### config.mk
export PLATFORM = ihp-sg13g2
export DESIGN_NAME = multicycle_control_unit_flat
export DESIGN_NICKNAME = d
export VERILOG_FILES = /design/src/rtl/multicycle_control_unit_if.sv /design/src/rtl/multicycle_control_unit.sv /design/src/flat_wrapper.sv
export SDC_FILE = /design/constraint.sdc
export NUM_CORES = 1
export LEC_CHECK = 0
export BUFFER_PORTS_ARGS = -buffer_cell sg13g2_buf_2
export CAP_MARGIN = 20
export CORE_ASPECT_RATIO = 0.8
export CORE_UTILIZATION = 35
export CTS_BUF_LIST = sg13g2_buf_8
export CTS_CLUSTER_SIZE = 5
export DETAILED_ROUTE_END_ITERATION = 10
export GPL_TIMING_DRIVEN = 0
export SYNTH_ARGS = -nofsm -noshare
export SYNTH_HDL_FRONTEND = slang
export SYNTH_SLANG_ARGS = --single-unit
### constraint.sdc
create_clock -name clk -period 1.56 [get_ports clk]
set_clock_uncertainty 0.05 [all_clocks]
set_input_delay 0.078 -clock clk [delete_from_list [all_inputs] [get_ports clk]]
set_output_delay 0.078 -clock clk [all_outputs]
set_load 0.02 [all_outputs]
### src/rtl/multicycle_control_unit_if.sv
// Control-unit bundle: IR opcode / ALU flag / memory handshake in, datapath controls out.
interface multicycle_control_unit_if #(
  parameter int unsigned RETIRE_W = 32
);
  logic [6:0]          opcode;
  logic                zero;
  logic                mem_ready;
  logic                pc_write;
  logic                ir_write;
  logic                adr_src;
  logic                mem_read;
  logic                mem_write;
  logic                reg_write;
  logic [1:0]          result_src;
  logic [1:0]          alu_src_a;
  logic [1:0]          alu_src_b;
  logic [1:0]          alu_op;
  logic                illegal;
  logic [RETIRE_W-1:0] retired;
  logic [3:0]          state;

  // Control unit side
  modport master (
    input  opcode, zero, mem_ready,
    output pc_write, ir_write, adr_src, mem_read, mem_write, reg_write,
    output result_src, alu_src_a, alu_src_b, alu_op, illegal, retired, state
  );

  // Datapath side
  modport slave (
    output opcode, zero, mem_ready,
    input  pc_write, ir_write, adr_src, mem_read, mem_write, reg_write,
    input  result_src, alu_src_a, alu_src_b, alu_op, illegal, retired, state
  );
endinterface

### src/rtl/multicycle_control_unit.sv
// Moore control FSM for the shared-memory multi-cycle RISC-V datapath, with a
// retired-instruction counter. Controls are combinational decodes of the state.
module multicycle_control_unit #(
  parameter bit          ENABLE_IMM_ALU = 1'b1,
  parameter bit          ENABLE_JAL     = 1'b1,
  parameter int unsigned RETIRE_W       = 32
) (
  input  logic                       clk,
  input  logic                       rst_n,
  multicycle_control_unit_if.master  bus
);

  typedef enum logic [3:0] {
    StFetch  = 4'd0,
    StDecode = 4'd1,
    StMemAdr = 4'd2,
    StMemRd  = 4'd3,
    StMemWb  = 4'd4,
    StMemWr  = 4'd5,
    StExecR  = 4'd6,
    StAluWb  = 4'd7,
    StExecI  = 4'd8,
    StJal    = 4'd9,
    StBeq    = 4'd10
  } state_e;

  localparam logic [6:0] OpLoad   = 7'b0000011;
  localparam logic [6:0] OpStore  = 7'b0100011;
  localparam logic [6:0] OpR      = 7'b0110011;
  localparam logic [6:0] OpBranch = 7'b1100011;
  localparam logic [6:0] OpImm    = 7'b0010011;
  localparam logic [6:0] OpJal    = 7'b1101111;

  state_e              state_q, state_d;
  logic [RETIRE_W-1:0] retired_q, retired_d;
  logic                retire;
  logic                legal;

  // Opcode legality under the enabled instruction classes
  always_comb begin
    legal = (bus.opcode == OpLoad) || (bus.opcode == OpStore) ||
            (bus.opcode == OpR)    || (bus.opcode == OpBranch) ||
            (ENABLE_IMM_ALU && (bus.opcode == OpImm)) ||
            (ENABLE_JAL && (bus.opcode == OpJal));
  end

  // Next-state logic; retire flags completion of an instruction on its way back to FETCH
  always_comb begin
    state_d = state_q;
    retire  = 1'b0;
    case (state_q)
      StFetch:  if (bus.mem_ready) state_d = StDecode;
      StDecode: begin
        case (bus.opcode)
          OpLoad, OpStore: state_d = StMemAdr;
          OpR:             state_d = StExecR;
          OpBranch:        state_d = StBeq;
          OpImm:           state_d = ENABLE_IMM_ALU ? StExecI : StFetch;
          OpJal:           state_d = ENABLE_JAL ? StJal : StFetch;
          default:         state_d = StFetch;
        endcase
      end
      StMemAdr: state_d = (bus.opcode == OpLoad) ? StMemRd : StMemWr;
      StMemRd:  if (bus.mem_ready) state_d = StMemWb;
      StMemWb: begin
        state_d = StFetch;
        retire  = 1'b1;
      end
      StMemWr: begin
        if (bus.mem_ready) begin
          state_d = StFetch;
          retire  = 1'b1;
        end
      end
      StExecR, StExecI, StJal: state_d = StAluWb;
      StAluWb, StBeq: begin
        state_d = StFetch;
        retire  = 1'b1;
      end
      default:  state_d = StFetch;
    endcase
    retired_d = retire ? retired_q + {{(RETIRE_W-1){1'b0}}, 1'b1} : retired_q;
  end

  // State and retired counter
  always_ff @(posedge clk or negedge rst_n) begin
    if (!rst_n) begin
      state_q   <= StFetch;
      retired_q <= '0;
    end else begin
      state_q   <= state_d;
      retired_q <= retired_d;
    end
  end

  // Datapath control decode; strobes are held low while in reset
  always_comb begin
    bus.pc_write   = 1'b0;
    bus.ir_write   = 1'b0;
    bus.adr_src    = 1'b0;
    bus.mem_read   = 1'b0;
    bus.mem_write  = 1'b0;
    bus.reg_write  = 1'b0;
    bus.result_src = 2'b00;
    bus.alu_src_a  = 2'b00;
    bus.alu_src_b  = 2'b00;
    bus.alu_op     = 2'b00;
    bus.illegal    = 1'b0;
    case (state_q)
      StFetch: begin
        bus.mem_read   = 1'b1;
        bus.alu_src_b  = 2'b10;
        bus.result_src = 2'b10;
        bus.ir_write   = bus.mem_ready;
        bus.pc_write   = bus.mem_ready;
      end
      StDecode: begin
        bus.alu_src_a = 2'b01;
        bus.alu_src_b = 2'b01;
        bus.illegal   = !legal;
      end
      StMemAdr: begin
        bus.alu_src_a = 2'b10;
        bus.alu_src_b = 2'b01;
      end
      StMemRd: begin
        bus.adr_src  = 1'b1;
        bus.mem_read = 1'b1;
      end
      StMemWb: begin
        bus.result_src = 2'b01;
        bus.reg_write  = 1'b1;
      end
      StMemWr: begin
        bus.adr_src   = 1'b1;
        bus.mem_write = 1'b1;
      end
      StExecR: begin
        bus.alu_src_a = 2'b10;
        bus.alu_op    = 2'b10;
      end
      StExecI: begin
        bus.alu_src_a = 2'b10;
        bus.alu_src_b = 2'b01;
        bus.alu_op    = 2'b10;
      end
      StAluWb:  bus.reg_write = 1'b1;
      StJal: begin
        bus.alu_src_a = 2'b01;
        bus.alu_src_b = 2'b10;
        bus.pc_write  = 1'b1;
      end
      StBeq: begin
        bus.alu_src_a = 2'b10;
        bus.alu_op    = 2'b01;
        bus.pc_write  = bus.zero;
      end
      default: ;
    endcase
    if (!rst_n) begin
      bus.pc_write  = 1'b0;
      bus.ir_write  = 1'b0;
      bus.mem_read  = 1'b0;
      bus.mem_write = 1'b0;
      bus.reg_write = 1'b0;
      bus.illegal   = 1'b0;
    end
    bus.retired = retired_q;
    bus.state   = state_q;
  end

endmodule
### src/flat_wrapper.sv
// flat-port wrapper written by rule: the top's interface ports become plain ports
module multicycle_control_unit_flat 
#(
  parameter bit          ENABLE_IMM_ALU = 1'b1,
  parameter bit          ENABLE_JAL     = 1'b1,
  parameter int unsigned RETIRE_W       = 32
)
  (clk, rst_n, bus_opcode, bus_zero, bus_mem_ready, bus_pc_write, bus_ir_write, bus_adr_src, bus_mem_read, bus_mem_write, bus_reg_write, bus_result_src, bus_alu_src_a, bus_alu_src_b, bus_alu_op, bus_illegal, bus_retired, bus_state);
  multicycle_control_unit_if #(.RETIRE_W(RETIRE_W)) bus_i ();
  input  logic clk;
  input  logic rst_n;
  input wire logic [$bits(bus_i.opcode)-1:0] bus_opcode;
  input wire logic [$bits(bus_i.zero)-1:0] bus_zero;
  input wire logic [$bits(bus_i.mem_ready)-1:0] bus_mem_ready;
  output wire logic [$bits(bus_i.pc_write)-1:0] bus_pc_write;
  output wire logic [$bits(bus_i.ir_write)-1:0] bus_ir_write;
  output wire logic [$bits(bus_i.adr_src)-1:0] bus_adr_src;
  output wire logic [$bits(bus_i.mem_read)-1:0] bus_mem_read;
  output wire logic [$bits(bus_i.mem_write)-1:0] bus_mem_write;
  output wire logic [$bits(bus_i.reg_write)-1:0] bus_reg_write;
  output wire logic [$bits(bus_i.result_src)-1:0] bus_result_src;
  output wire logic [$bits(bus_i.alu_src_a)-1:0] bus_alu_src_a;
  output wire logic [$bits(bus_i.alu_src_b)-1:0] bus_alu_src_b;
  output wire logic [$bits(bus_i.alu_op)-1:0] bus_alu_op;
  output wire logic [$bits(bus_i.illegal)-1:0] bus_illegal;
  output wire logic [$bits(bus_i.retired)-1:0] bus_retired;
  output wire logic [$bits(bus_i.state)-1:0] bus_state;
  assign bus_i.opcode = bus_opcode;
  assign bus_i.zero = bus_zero;
  assign bus_i.mem_ready = bus_mem_ready;
  assign bus_pc_write = bus_i.pc_write;
  assign bus_ir_write = bus_i.ir_write;
  assign bus_adr_src = bus_i.adr_src;
  assign bus_mem_read = bus_i.mem_read;
  assign bus_mem_write = bus_i.mem_write;
  assign bus_reg_write = bus_i.reg_write;
  assign bus_result_src = bus_i.result_src;
  assign bus_alu_src_a = bus_i.alu_src_a;
  assign bus_alu_src_b = bus_i.alu_src_b;
  assign bus_alu_op = bus_i.alu_op;
  assign bus_illegal = bus_i.illegal;
  assign bus_retired = bus_i.retired;
  assign bus_state = bus_i.state;
  multicycle_control_unit #(.ENABLE_IMM_ALU(ENABLE_IMM_ALU), .ENABLE_JAL(ENABLE_JAL), .RETIRE_W(RETIRE_W)) u_core (.clk(clk), .rst_n(rst_n), .bus(bus_i));
endmodule
Yosys cells after proc, flatten, opt, wreduce, memory -nomap -nowiden:

Index checks and enable logic that the tools add are counted.

* input bits: 11
* logic and storage cells: 66
* register bits: 36
* output and inout port bits: 51

* reduce and logical (&&, ||, !) cells: 19
* add/sub/neg operators: 1
* eq/ne operators: 19
* multiplexer cells: 25

Operators by type and width (number)
* $add 32x1->32 const B: 1
* $pmux 4 s6: 1
* $pmux 4 s5: 1
* $eq 4x3->1 const B: 4
* $pmux 2 s2: 4
* $eq 7x6->1 const B: 2
* $eq 7x7->1 const B: 2
* $reduce_or 2->1: 7
* $mux 1: 13
* $eq 4x4->1 const B: 3
* $mux 4: 3
* $reduce_or 3->1: 3
* $eq 4x2->1 const B: 2
* $eq 7x2->1 const B: 1
* $eq 7x5->1 const B: 1
* $ne 2x2->1 const B: 3
* $logic_or 1x1->1: 5
* $eq 4x1->1 const B: 1
* $logic_not 4->1: 1
* $reduce_or 4->1: 1
* $mux 3: 1
* $pmux 1 s3: 1
* $reduce_and 3->1: 1
* $pmux 1 s2: 1
* $logic_not 1->1: 1

Longest topological paths before layout:

Gate-level depths: netlist of run 1.

* word-level depth: 9
* gate-level depth with buffers: 7
* gate-level depth less buffers: 6

Least setup slack after synthesis of run 1:

OpenSTA, ideal clock, no wires.

* path type: register to register
* start: register u_core.retired_q[22] (netlist: u_core.bus.retired[22])
* end: register u_core.retired_q[31] (netlist: u_core.bus.retired[31])
* buffers on the path: 0
* cell stages (with the launch flop): 6
* required time: 1.385 ns
* setup time: 0.125 ns
* slack: 0.345 ns
* period minus slack after synthesis: 1.215 ns
* arrival: 1.041 ns
* cell sequence: dfrbpq_1 > nand4_1 > nor2_1 > nand3_1 > nor4_2 > xor2_1

* cells in the longest elaborated chain, start to end: 1

Ends and longest elaborated chain
* from (decl): line multicycle_control_unit.sv:35 `logic [RETIRE_W-1:0] retired_q, retired_d;`
* from (signal assigned): line multicycle_control_unit.sv:92 `retired_q <= retired_d;`
* $add 32x1->32: line multicycle_control_unit.sv:82 `retired_d = retire ? retired_q + {{(RETIRE_W-1){1'b0}}, 1'b1} : retired_q;`

No other way between the ends.
A chain may end at the register's enable or synchronous reset.

Worst setup path after layout of run 1:

* start: register u_core.state_q[0] (netlist: u_core.bus.state[0])
* end: register u_core.retired_q[26] (netlist: u_core.bus.retired[26])

* cells in the longest elaborated chain, start to end: 3
* elaborated cells on any way between the ends: 6
* classes of those cells: 4 x eq/ne; 1 x mux; 1 x reduce/logical

Ends and longest elaborated chain
* from (decl): line multicycle_control_unit.sv:34 `state_e state_q, state_d;`
* from (signal assigned): line multicycle_control_unit.sv:88 `state_q <= StFetch;`
* from (signal assigned): line multicycle_control_unit.sv:91 `state_q <= state_d;`
* $eq 4x3->1 or $eq 4x4->1 (tied branches): line multicycle_control_unit.sv:51 `case (state_q)`
* $reduce_or 3->1 (no source line)
* $pmux 1 s2 *: line multicycle_control_unit.sv:51

Mark *: on every way between the ends. The rest lies on a longest branch, timed or not.

==> metrics.md, run 1 <==
| Metric | Value |
|---|---|
| Routability-driven placement congestion ratio | `between 0.4 and 0.5` |
| Highest net fanout along the worst path | `8` |
| Chip width | `approximately 150 um` |
| Per-instance average area after synthesis | `16.1 sq um` |
| Largest cells by area after synthesis | `sg13g2_dfrbpq_1 (47%), sg13g2_xnor2_1 (7.0%), sg13g2_nor3_1 (6.3%), sg13g2_xor2_1 (6.2%), sg13g2_nor2_1 (3.7%)` |
| Worst min path class | `in -> reg` |
| Multi-input combinational cell area | `roughly 1800 sq um` |
| RSZ-0062 raised after global routing | `false` |
| Share of the cycle needed by the critical path after routing | `0.919` |
| Number of synthesis warnings | `1` |
| Largest net degree at the start of global routing | `9` |
| Buffers from clock root to sink, at most | `2` |
| RR Endpoint | `u_core.bus.retired[26]` |
| Number of DRC markers after the initial detailed-route iteration | `113` |
| PD cells | `504 nW/um^2` |
| Cell count after placement | `306` |
| Vias | `roughly 1800` |
| CP required | `about 1.6 ns` |
| Sort of element at the end of the critical path | `flip-flop` |
| Maximum Capacitance Violations | `0` |
| Result of the run | `finished, final reports clean` |
| Area growth from synthesis to layout | `24.5%` |
| Number of slew-limit violations in the final report | `0` |
| Port Buffer Count | `61` |
| Number of storage elements in the synthesis netlist | `36` |
| Class of the most critical setup path | `reg -> reg` |
| Cells along the critical path | `buf_8 -> o21ai_1 -> a21oi_1 -> o21ai_1 -> buf_4 -> buf_2 -> nor4_2 -> xor2_1` |
| Number of endpoints failing setup at the final stage | `0` |
| Starting utilization of the core area | `0.357` |
| Number of buffers inserted for hold repair after clock tree synthesis | `0` |
| CTS sink count | `36` |
| Post-layout instance area | `4630 sq um` |
| Maximum level of the CTS H-tree | `3` |
| Grt total ovfl | `0` |
| CTS tree | `built` |
| Max stage delay on crit path | `0.22 ns` |
| Switching share of power | `0.211` |
| Seq/Total Area, Yosys | `0.474` |
| Metal4 WL post-DR | `around 76 um` |
| Internal | `1.84 mW` |
| Element type at the critical path start | `flip-flop` |
| Flip-flop and latch area | `1760 sq um` |
| Data arrival time at the worst-slack endpoint | `1.43 ns` |
| Wire length reported by the detailed router | `7.79 mm` |
| Number of buffers created by CTS | `9` |
| Relative slew slack | `0.870` |
| Cells after synthesis | `231` |
| Comb pwr share | `0.147` |
| Metal3 wire length | `3.40 mm` |
| Area of the die | `around 19000 sq um` |
| Nets | `328` |
| Share of the synthesized area in the top cell type | `0.474` |
| Pins over their fanout limit | `0` |
| Height of the die | `~130 um` |
| Filler Cell Count | `roughly 630` |
| Tap cells | `0` |
| Internal reg-to-reg setup slack | `0.13 ns` |
| ANT cells | `0` |
| Worst-case hold path end point | `u_core.bus.state[3]` |
| Cell Area, Placed | `4370 sq um` |
| Routed len/inst | `between 20 and 25 um` |
| Clk network pwr share | `0.290` |
| Initial antenna violation count | `0` |
| Origin of the worst min-delay path | `bus_opcode[6]` |
| Number of ports placed on the die boundary | `62` |
| Post-layout minimum cycle time | `1.43 ns` |
| Count leader, synth | `sg13g2_dfrbpq_1` |
| Share of final-layout standard cells stronger than drive strength 1 | `0.266` |
| Part of the total power dissipated in sequential elements | `0.563` |
| Number of standard cells in the final layout excluding fillers | `between 300 and 400` |
| Final Hold Fails | `0` |
| Residual DRC | `0` |
| Number of global-route vias before repair | `1928` |
| Static Leakage | `386 nW` |
| Half-perimeter wire length after placement | `6.18 mm` |
| Count of TritonRoute iterations in the first routing pass | `4` |
| Wire length on Metal2 | `4.32 mm` |
| Placeable Area | `10400 sq um` |
| Clock network latency to the later pin of the worst-skew pair | `0.17 ns` |
| Post-CTS clock slew at the launch and capture registers of the worst setup and hold paths | `0.03 ns` |
| Top cell types by occurrence after synthesis | `sg13g2_dfrbpq_1 (36), sg13g2_nor3_1 (26), sg13g2_nor2_1 (19)` |
| Maximum VDD drop | `6.10 mV` |
| First-pass GRT wire length | `~12 mm` |
| Source of the worst register-to-register timing path | `u_core.bus.state[0]` |
| Standard-cell rows | `24` |
| Post-synthesis instance area | `3720 sq um` |
| Unique cell type count in the Yosys netlist | `27` |
| Worst hold slack across all endpoints | `0.119 ns` |
| Actual transition at the worst max-transition pin | `0.325 ns` |
| Number of cells on the worst hold path | `3` |
| Clk Tree Root Cell | `sg13g2_buf_8` |
| Post-detailed-route count of antenna-violating nets | `0` |
| Power consumption | `2.33 mW` |
| Sw Pwr | `491 uW` |
| Number of cell instances on the worst register-to-register path | `8` |
| Dominant synthesized flop cell | `sg13g2_dfrbpq_1` |
| Cell type with the largest total area after synthesis | `sg13g2_dfrbpq_1` |
| Cell mode on critical path | `sg13g2_o21ai_1` |
| Max frequency | `697 MHz` |
| Combined global-route utilization of all metal layers | `0.0563` |
| Master of the slowest instance on the critical path | `sg13g2_dfrbpq_1` |
| Setup TNS Final | `0 ns` |
| Per-cell via count in the routed design | `5.63` |
| Synthesized Nets | `242` |
[kinds of logic after synthesis]
kind of cell / count (synthesis) / synth area share
AO/OA/AOI/OAI: 22 / 0.0581
AND/OR/NAND/NOR: 113 / 0.282
XOR/XNOR: 34 / 0.133
flip-flops: 36 / 0.474
multiplexers: 1 / 0.00488
buffers and inverters: 25 / 0.0478
[critical path: cells and delay by family (launching register included)]
kind | cells | cell delay, ns
AO/OA/AOI/OAI | 3 | 0.39
buffers and inverters | 3 | 0.34
flip-flops | 1 | 0.22
AND/OR/NAND/NOR | 1 | 0.16
XOR/XNOR | 1 | 0.14
[metal layers]
metal	global-route usage	part of all wire	vias up
Metal4	0	0.0098	0
Metal3	0.0924	0.44	17
Metal5	0	0	-
Metal1	-	-	988
Metal2	0.138	0.55	790
[registers in the layout (all words and copies together) (netlist names)]
| name | flops |
|---|---|
| u_core.bus.state | 4 |
| u_core.bus.retired | 32 |
[worst max path at each step]
stage                                  end  cells after the start                    from
floorplan           u_core.bus.retired[31]                      5  u_core.bus.retired[22]
global placement    u_core.bus.retired[11]                      6     u_core.bus.state[0]
detailed placement  u_core.bus.retired[26]                      8   u_core.bus.retired[1]
CTS                 u_core.bus.retired[26]                      8   u_core.bus.retired[1]
global route        u_core.bus.retired[27]                      7   u_core.bus.retired[2]
finish              u_core.bus.retired[26]                      8     u_core.bus.state[0]
[power by group through the flow]
stage / Clock (mW) / Sequential, mW / Combinational, mW
2_1_floorplan: 0 / 1.35 / 0.160
3_3_place_gp: 0 / 1.34 / 0.313
3_5_place_dp: 0 / 1.32 / 0.342
4_1_cts: 0.697 / 1.31 / 0.343
5_1_grt: 0.732 / 1.32 / 0.376
6_report: 0.676 / 1.31 / 0.343
[metrics by stage]
stage               worst slack, ns   util
global placement              0.274  0.410
CTS                          0.0207  0.443
global route                 0.0279  0.445
finish                        0.126  0.445
floorplan                     0.345      -
detailed placement           0.0573  0.420
[what timing repair did]
item,in CTS,in global routing
endpoints found under the setup margin,0,12
setup buffers,0,0
resized for setup,0,5
endpoints found under the hold margin,0,0
[cell usage in the layout (no fill, tap or decap), types with 4 or more instances in the layout]
master,count
sg13g2_dfrbpq_1,36
sg13g2_o21ai_1,8
sg13g2_nand2_1,17
sg13g2_nor4_2,6
sg13g2_buf_2,66
sg13g2_nor2_1,19
sg13g2_nand2b_1,7
sg13g2_xor2_1,16
sg13g2_nor3_1,26
sg13g2_xnor2_1,18
sg13g2_a21oi_1,9
sg13g2_nand4_1,8
sg13g2_or2_1,6
sg13g2_inv_1,21
sg13g2_buf_1,14
sg13g2_nor2b_1,4
sg13g2_nand3_1,12
sg13g2_buf_8,10
[cell type report]
type / instances / area share
buffer: 7 / 0.0169
sequential: 36 / 0.381
inverter: 18 / 0.0216
multi-input combinational: 170 / 0.387
timing repair buffer: 75 / 0.143
clock inverter: 4 / 0.00471
clock buffer: 9 / 0.0459
(Power assumes the default switching activity.)
==> inputs of run 2 (changes only) <==
==> constraint.sdc (replaced) <==
create_clock -name clk -period 1.56 [get_ports clk]
set_clock_uncertainty 0.05 [all_clocks]
set_input_delay 0.156 -clock clk [delete_from_list [all_inputs] [get_ports clk]]
set_output_delay 0.156 -clock clk [all_outputs]
set_load 0.02 [all_outputs]
==> run 2 against run 1 <==
Cell area hardly changed. Wire length is 0.13% lower. Clock-buffer cell count stayed put. Largest cell class unchanged. Critical path depth is 1 lower. Die area stayed put. Sequential share of layout area hardly changed. Global-route usage stayed put. Highest routed layer unchanged. Fmax is 3.2% lower. Sequential cell count stayed put.
==> metrics.md, run 2 (synthesis gave the netlist of run 1 again) <==
| Metric | Value |
|---|---|
| Number of standard cells in the final layout excluding fillers | `319` |
| Static Leakage | `386 nW` |
| Clk Tree Root Cell | `sg13g2_buf_8` |
| Height of the die | `between 100 and 150 um` |
| Chip width | `150 um` |
| Cell count after placement | `306` |
| Class of the most critical setup path | `reg -> out` |
| Vias | `1802` |
| Grt total ovfl | `0` |
| Number of buffers inserted for hold repair after clock tree synthesis | `0` |
| Pins over their fanout limit | `0` |
| Master of the slowest instance on the critical path | `sg13g2_dfrbpq_1` |
| Share of the cycle needed by the critical path after routing | `0.949` |
| Post-CTS clock slew at the launch and capture registers of the worst setup and hold paths | `~0.03 ns` |
| Post-layout instance area | `4630 sq um` |
| Max reg flops | `32` |
| Relative slew slack | `0.869` |
| Area of the die | `19100 sq um` |
| Final Hold Fails | `0` |
| Max frequency | `around 680 MHz` |
| Half-perimeter wire length after placement | `about 6.2 mm` |
| Post-layout minimum cycle time | `between 1 and 1.5 ns` |
| Per-cell via count in the routed design | `roughly 5.6` |
| PD cells | `504 nW/um^2` |
| CP required | `roughly 1.4 ns` |
| ANT cells | `0` |
| Crit path setup slack, layout | `0.0793 ns` |
| Worst hold slack across all endpoints | `0.197 ns` |
| RSZ-0062 raised after global routing | `false` |
| Routability-driven placement congestion ratio | `0.480` |
| Post-detailed-route count of antenna-violating nets | `0` |
| Wire length reported by the detailed router | `7.78 mm` |
| Number of ports placed on the die boundary | `62` |
| Routed len/inst | `24.4 um` |
| Port Buffer Count | `61` |
| Clock network latency to the later pin of the worst-skew pair | `between 0.15 and 0.2 ns` |
| Maximum Capacitance Violations | `0` |
| Initial antenna violation count | `0` |
| Largest net degree at the start of global routing | `9` |
| Cells along the critical path | `buf_8 -> buf_1 -> nor2b_2 -> a21oi_1 -> mux2_1 -> nor3_1 -> buf_2` |
| Cell Area, Placed | `around 4400 sq um` |
| Element type at the critical path start | `flip-flop` |
| Sort of element at the end of the critical path | `primary output` |
| Count of TritonRoute iterations in the first routing pass | `5` |
| Number of slew-limit violations in the final report | `0` |
| Number of endpoints failing setup at the final stage | `0` |
| Buffers from clock root to sink, at most | `2` |
| Worst min path class | `in -> reg` |
| Number of cell instances on the worst register-to-register path | `8` |
| Number of buffers created by CTS | `9` |
| Data arrival time at the worst-slack endpoint | `1.27 ns` |
| Nets | `about 330` |
| Number of DRC markers after the initial detailed-route iteration | `109` |
| Tap cells | `0` |
| Combined global-route utilization of all metal layers | `0.0563` |
| Number of cells on the worst hold path | `3` |
| Share of final-layout standard cells stronger than drive strength 1 | `0.270` |
| Maximum level of the CTS H-tree | `3` |
| Actual transition at the worst max-transition pin | `between 0.3 and 0.4 ns` |
| Standard-cell rows | `24` |
| Maximum VDD drop | `between 6 and 7 mV` |
| Commonest non-fill, non-tap cell in the layout | `sg13g2_buf_2` |
| Commonest cells after routing, fill and taps aside | `sg13g2_buf_2 (66), sg13g2_dfrbpq_1 (36), sg13g2_nor3_1 (26), sg13g2_inv_1 (21)` |
| Utilization of the core after routing | `0.445` |
| CTS sink count | `36` |
| Area growth from synthesis to layout | `24.5%` |
| Number of global-route vias before repair | `approximately 1900` |
| CTS tree | `built` |
| Setup TNS Final | `0 ns` |
| Power consumption | `about 2.3 mW` |
| Starting utilization of the core area | `0.357` |
| Max stage delay on crit path | `0.22 ns` |
| Post-Place Setup Slack | `approximately 0.057 ns` |
| Highest net fanout along the worst path | `8` |
| Residual DRC | `0` |
| First-pass GRT wire length | `approximately 12 mm` |
| Placeable Area | `approximately 10000 sq um` |
| Result of the run | `finished, final reports clean` |
## run 2: changes by cell type in the layout (fill, tap and decap cells not counted)
cell | before | now
sg13g2_nor2_2 | 0 | 1
sg13g2_nor2_1 | 19 | 18
## run 2: power by group
part / switching, mW / internal (mW)
logic: 0.212 / 0.131
clock network: 0.246 / 0.430
registers: 0.0343 / 1.28
## run 2: final timing paths
| path | from | to | slack [ns] |
|---|---|---|---|
| setup / recovery | u_core.bus.state[0] | bus_pc_write | 0.08 |
| hold / removal | bus_opcode[6] | u_core.bus.state[3] | 0.20 |
| setup reg to reg | u_core.bus.state[0] | u_core.bus.retired[26] | 0.13 |
| hold reg to reg | u_core.bus.retired[31] | u_core.bus.retired[31] | 0.24 |
| max in group asynchronous | rst_n | u_core.bus.retired[21] | 0.84 |
| min in group asynchronous | rst_n | u_core.bus.state[1] | 0.31 |
## run 2: per-layer routing
| layer | vias up | GRT usage | routed length (um) |
|---|---|---|---|
| Metal5 | - | 0 | 0 |
| Metal1 | 988 | - | - |
| Metal3 | 19 | 0.0924 | 3390 |
| Metal4 | 0 | 0 | 74 |
| Metal2 | 795 | 0.138 | 4320 |
## run 2: critical path: cells and delay by family, from the launching register on
family	cells	cell delay, ns
and+or+nand+nor	2	0.30
AOI/OAI and AO/OA	1	0.06
buffers and inverters	3	0.39
muxes	1	0.12
DFF	1	0.22
## run 2: layout make-up
cell class	instances	area (sq um)
buffer	7	78.0
clock buffer	9	212
clock inverter	4	21.8
fill	632	5780
inverter	18	99.8
multi-input combinational	170	1790
sequential	36	1760
timing repair buffer	75	660
## run 2: repair_timing
action | in CTS | in global routing
setup buffers | 0 | 0
endpoints found under the setup margin | 0 | 13
resized for setup | 0 | 6
==> inputs of run 3 (changes only) <==
CORE_ASPECT_RATIO = 0.75   (was 0.8)
CORE_UTILIZATION = 55   (was 35)
PLACE_DENSITY = 0.84   (was not set)
==> run 3 against run 2 <==
First-iteration DRC count up 17%. Sequential cell count unchanged. Via count increased by 7.9%. Die area decreased by 28%. Combinational power rose by 5%. Sequential share of layout area shrank 0.64 points. Utilization up 29 points. Non-clock buffer count grew 7. Clock power is essentially flat.
==> metrics.md, run 3 (synthesis gave the netlist of run 1 again) <==
| Metric | Value |
|---|---|
| Number of buffers inserted for hold repair after clock tree synthesis | `0` |
| Number of endpoints failing setup at the final stage | `0` |
| Vias | `1944` |
| Number of ports placed on the die boundary | `62` |
| Combined global-route utilization of all metal layers | `0.0798` |
| First-pass GRT wire length | `roughly 12 mm` |
| CP required | `around 1.5 ns` |
| Height of the die | `106 um` |
| Residual DRC | `0` |
| Post-CTS clock slew at the launch and capture registers of the worst setup and hold paths | `0.03 ns` |
| Metal4 WL post-DR | `between 200 and 300 um` |
| Result of the run | `finished, final reports clean` |
| Wire length reported by the detailed router | `8.04 mm` |
| Wire length on Metal2 | `4.26 mm` |
| Number of standard cells in the final layout excluding fillers | `326` |
| Area of the die | `between 10000 and 15000 sq um` |
| Class of the most critical setup path | `reg -> reg` |
| Static Leakage | `around 140 nW` |
| Sort of element at the end of the critical path | `flip-flop` |
| CTS sink count | `36` |
| Chip width | `~130 um` |
| Setup TNS Final | `0 ns` |
| Max reg flops | `32` |
| Placeable Area | `6430 sq um` |
| Count of TritonRoute iterations in the first routing pass | `4` |
| Clk Tree Root Cell | `sg13g2_buf_8` |
| Cell count after placement | `between 300 and 400` |
| Pins over their fanout limit | `0` |
| RSZ-0062 raised after global routing | `false` |
| Data arrival time at the worst-slack endpoint | `1.47 ns` |
| Number of slew-limit violations in the final report | `0` |
| Worst min path class | `in -> reg` |
| PD cells | `499 nW/um^2` |
| Buffers from clock root to sink, at most | `2` |
| Maximum level of the CTS H-tree | `3` |
| Final Hold Fails | `0` |
| Metal3 wire length | `around 3.5 mm` |
| Highest net fanout along the worst path | `8` |
| Number of global-route vias before repair | `1949` |
| Area growth from synthesis to layout | `26.8%` |
| Crit path setup slack, layout | `0.0588 ns` |
| Commonest non-fill, non-tap cell in the layout | `sg13g2_buf_2` |
| Relative slew slack | `0.883` |
| Tap cells | `0` |
| Max frequency | `666 MHz` |
| Number of buffers created by CTS | `9` |
| Maximum Capacitance Violations | `0` |
| Half-perimeter wire length after placement | `6.07 mm` |
| Per-cell via count in the routed design | `5.96` |
| Element type at the critical path start | `flip-flop` |
| Clock network latency to the later pin of the worst-skew pair | `0.17 ns` |
| Nets | `335` |
| Grt total ovfl | `0` |
| Routability-driven placement congestion ratio | `0.544` |
| Utilization of the core after routing | `0.733` |
| ANT cells | `0` |
| Largest net degree at the start of global routing | `9` |
| Initial antenna violation count | `0` |
| Share of final-layout standard cells stronger than drive strength 1 | `0.279` |
| Standard-cell rows | `18` |
| Worst hold slack across all endpoints | `0.197 ns` |
| Starting utilization of the core area | `0.578` |
| CTS tree | `built` |
| Routed len/inst | `between 20 and 25 um` |
| Number of DRC markers after the initial detailed-route iteration | `127` |
| Port Buffer Count | `61` |
| Share of the cycle needed by the critical path after routing | `0.962` |
| Post-Place Setup Slack | `-0.0739 ns` |
| Maximum VDD drop | `about 4.9 mV` |
| Commonest cells after routing, fill and taps aside | `sg13g2_buf_2 (65), sg13g2_dfrbpq_1 (35), sg13g2_nor3_1 (26), sg13g2_inv_1 (21), sg13g2_buf_1 (19)` |
| Post-layout minimum cycle time | `1.50 ns` |
| Actual transition at the worst max-transition pin | `roughly 0.29 ns` |
| Post-detailed-route count of antenna-violating nets | `0` |
run 3: changes by cell type in the layout (fill, tap and decap cells not counted):
cell | previous run | this run
sg13g2_buf_1 | 14 | 19
sg13g2_buf_4 | 1 | 4
sg13g2_a21oi_1 | 9 | 7
sg13g2_a21oi_2 | 0 | 2
sg13g2_buf_2 | 66 | 65
sg13g2_dfrbpq_1 | 36 | 35
sg13g2_dfrbpq_2 | 0 | 1
run 3: final timing paths:
| kind | from | cells past startpoint | slack, ns | endpoint |
|---|---|---|---|---|
| max in group asynchronous | rst_n | 3 | 0.82 | u_core.bus.retired[19] |
| max reg2reg | u_core.bus.state[0] | 9 | 0.06 | u_core.bus.retired[31] |
| min in group asynchronous | rst_n | 2 | 0.25 | u_core.bus.retired[28] |
| max | u_core.bus.state[0] | 9 | 0.06 | u_core.bus.retired[31] |
| min | bus_opcode[6] | 3 | 0.20 | u_core.bus.state[3] |
| min reg2reg | u_core.bus.retired[25] | 1 | 0.24 | u_core.bus.retired[25] |
run 3: power breakdown:
part / internal (mW) / total (mW) / switching (mW)
clock: 0.430 / 0.673 / 0.243
sequential: 1.28 / 1.32 / 0.0385
combinational: 0.143 / 0.360 / 0.217
total: 1.85 / 2.35 / 0.498
run 3: per-stage QoR:
step | area [sq um] | power, mW
final | 4710 | 2.35
after global routing | 4710 | 2.44
after CTS | 4620 | 2.34
after detailed placement | 4370 | 1.66
after global placement | 4270 | 1.64
after floorplan | 3720 | 1.51
run 3: critical path: stages, from the launching register on:
cell	delay [ns]
sg13g2_dfrbpq_2	0.20
sg13g2_buf_8	0.08
sg13g2_buf_4	0.11
sg13g2_o21ai_1	0.11
sg13g2_a21oi_2	0.10
sg13g2_o21ai_1	0.13
sg13g2_buf_4	0.11
sg13g2_buf_4	0.10
sg13g2_nor4_2	0.19
sg13g2_xor2_1	0.18
run 3: cell type report:
cell class | instances | area (sq um)
clock inverters | 4 | 21.8
fillers | 292 | 1720
multi-input cells | 170 | 1810
flip-flops and latches | 36 | 1770
repair buffers | 82 | 731
plain buffers | 7 | 78.0
inverters | 18 | 99.8
clock buffers | 9 | 212
run 3: repair_timing:
| item | in CTS | in global routing |
|---|---|---|
| setup buffers | 0 | 7 |
| hold endpoints to repair | 0 | 0 |
| pin swaps | 2 | 8 |
| setup endpoints to repair | 10 | 12 |
| gates resized for setup | 4 | 10 |
run 3: metal layers:
metal   GRT usage  part of all wire  up-vias
Metal1          -                 -     1001
Metal2      0.208              0.53      882
Metal3      0.121              0.44       61
Metal4    0.00576             0.035        0
Metal5          0                 0        -
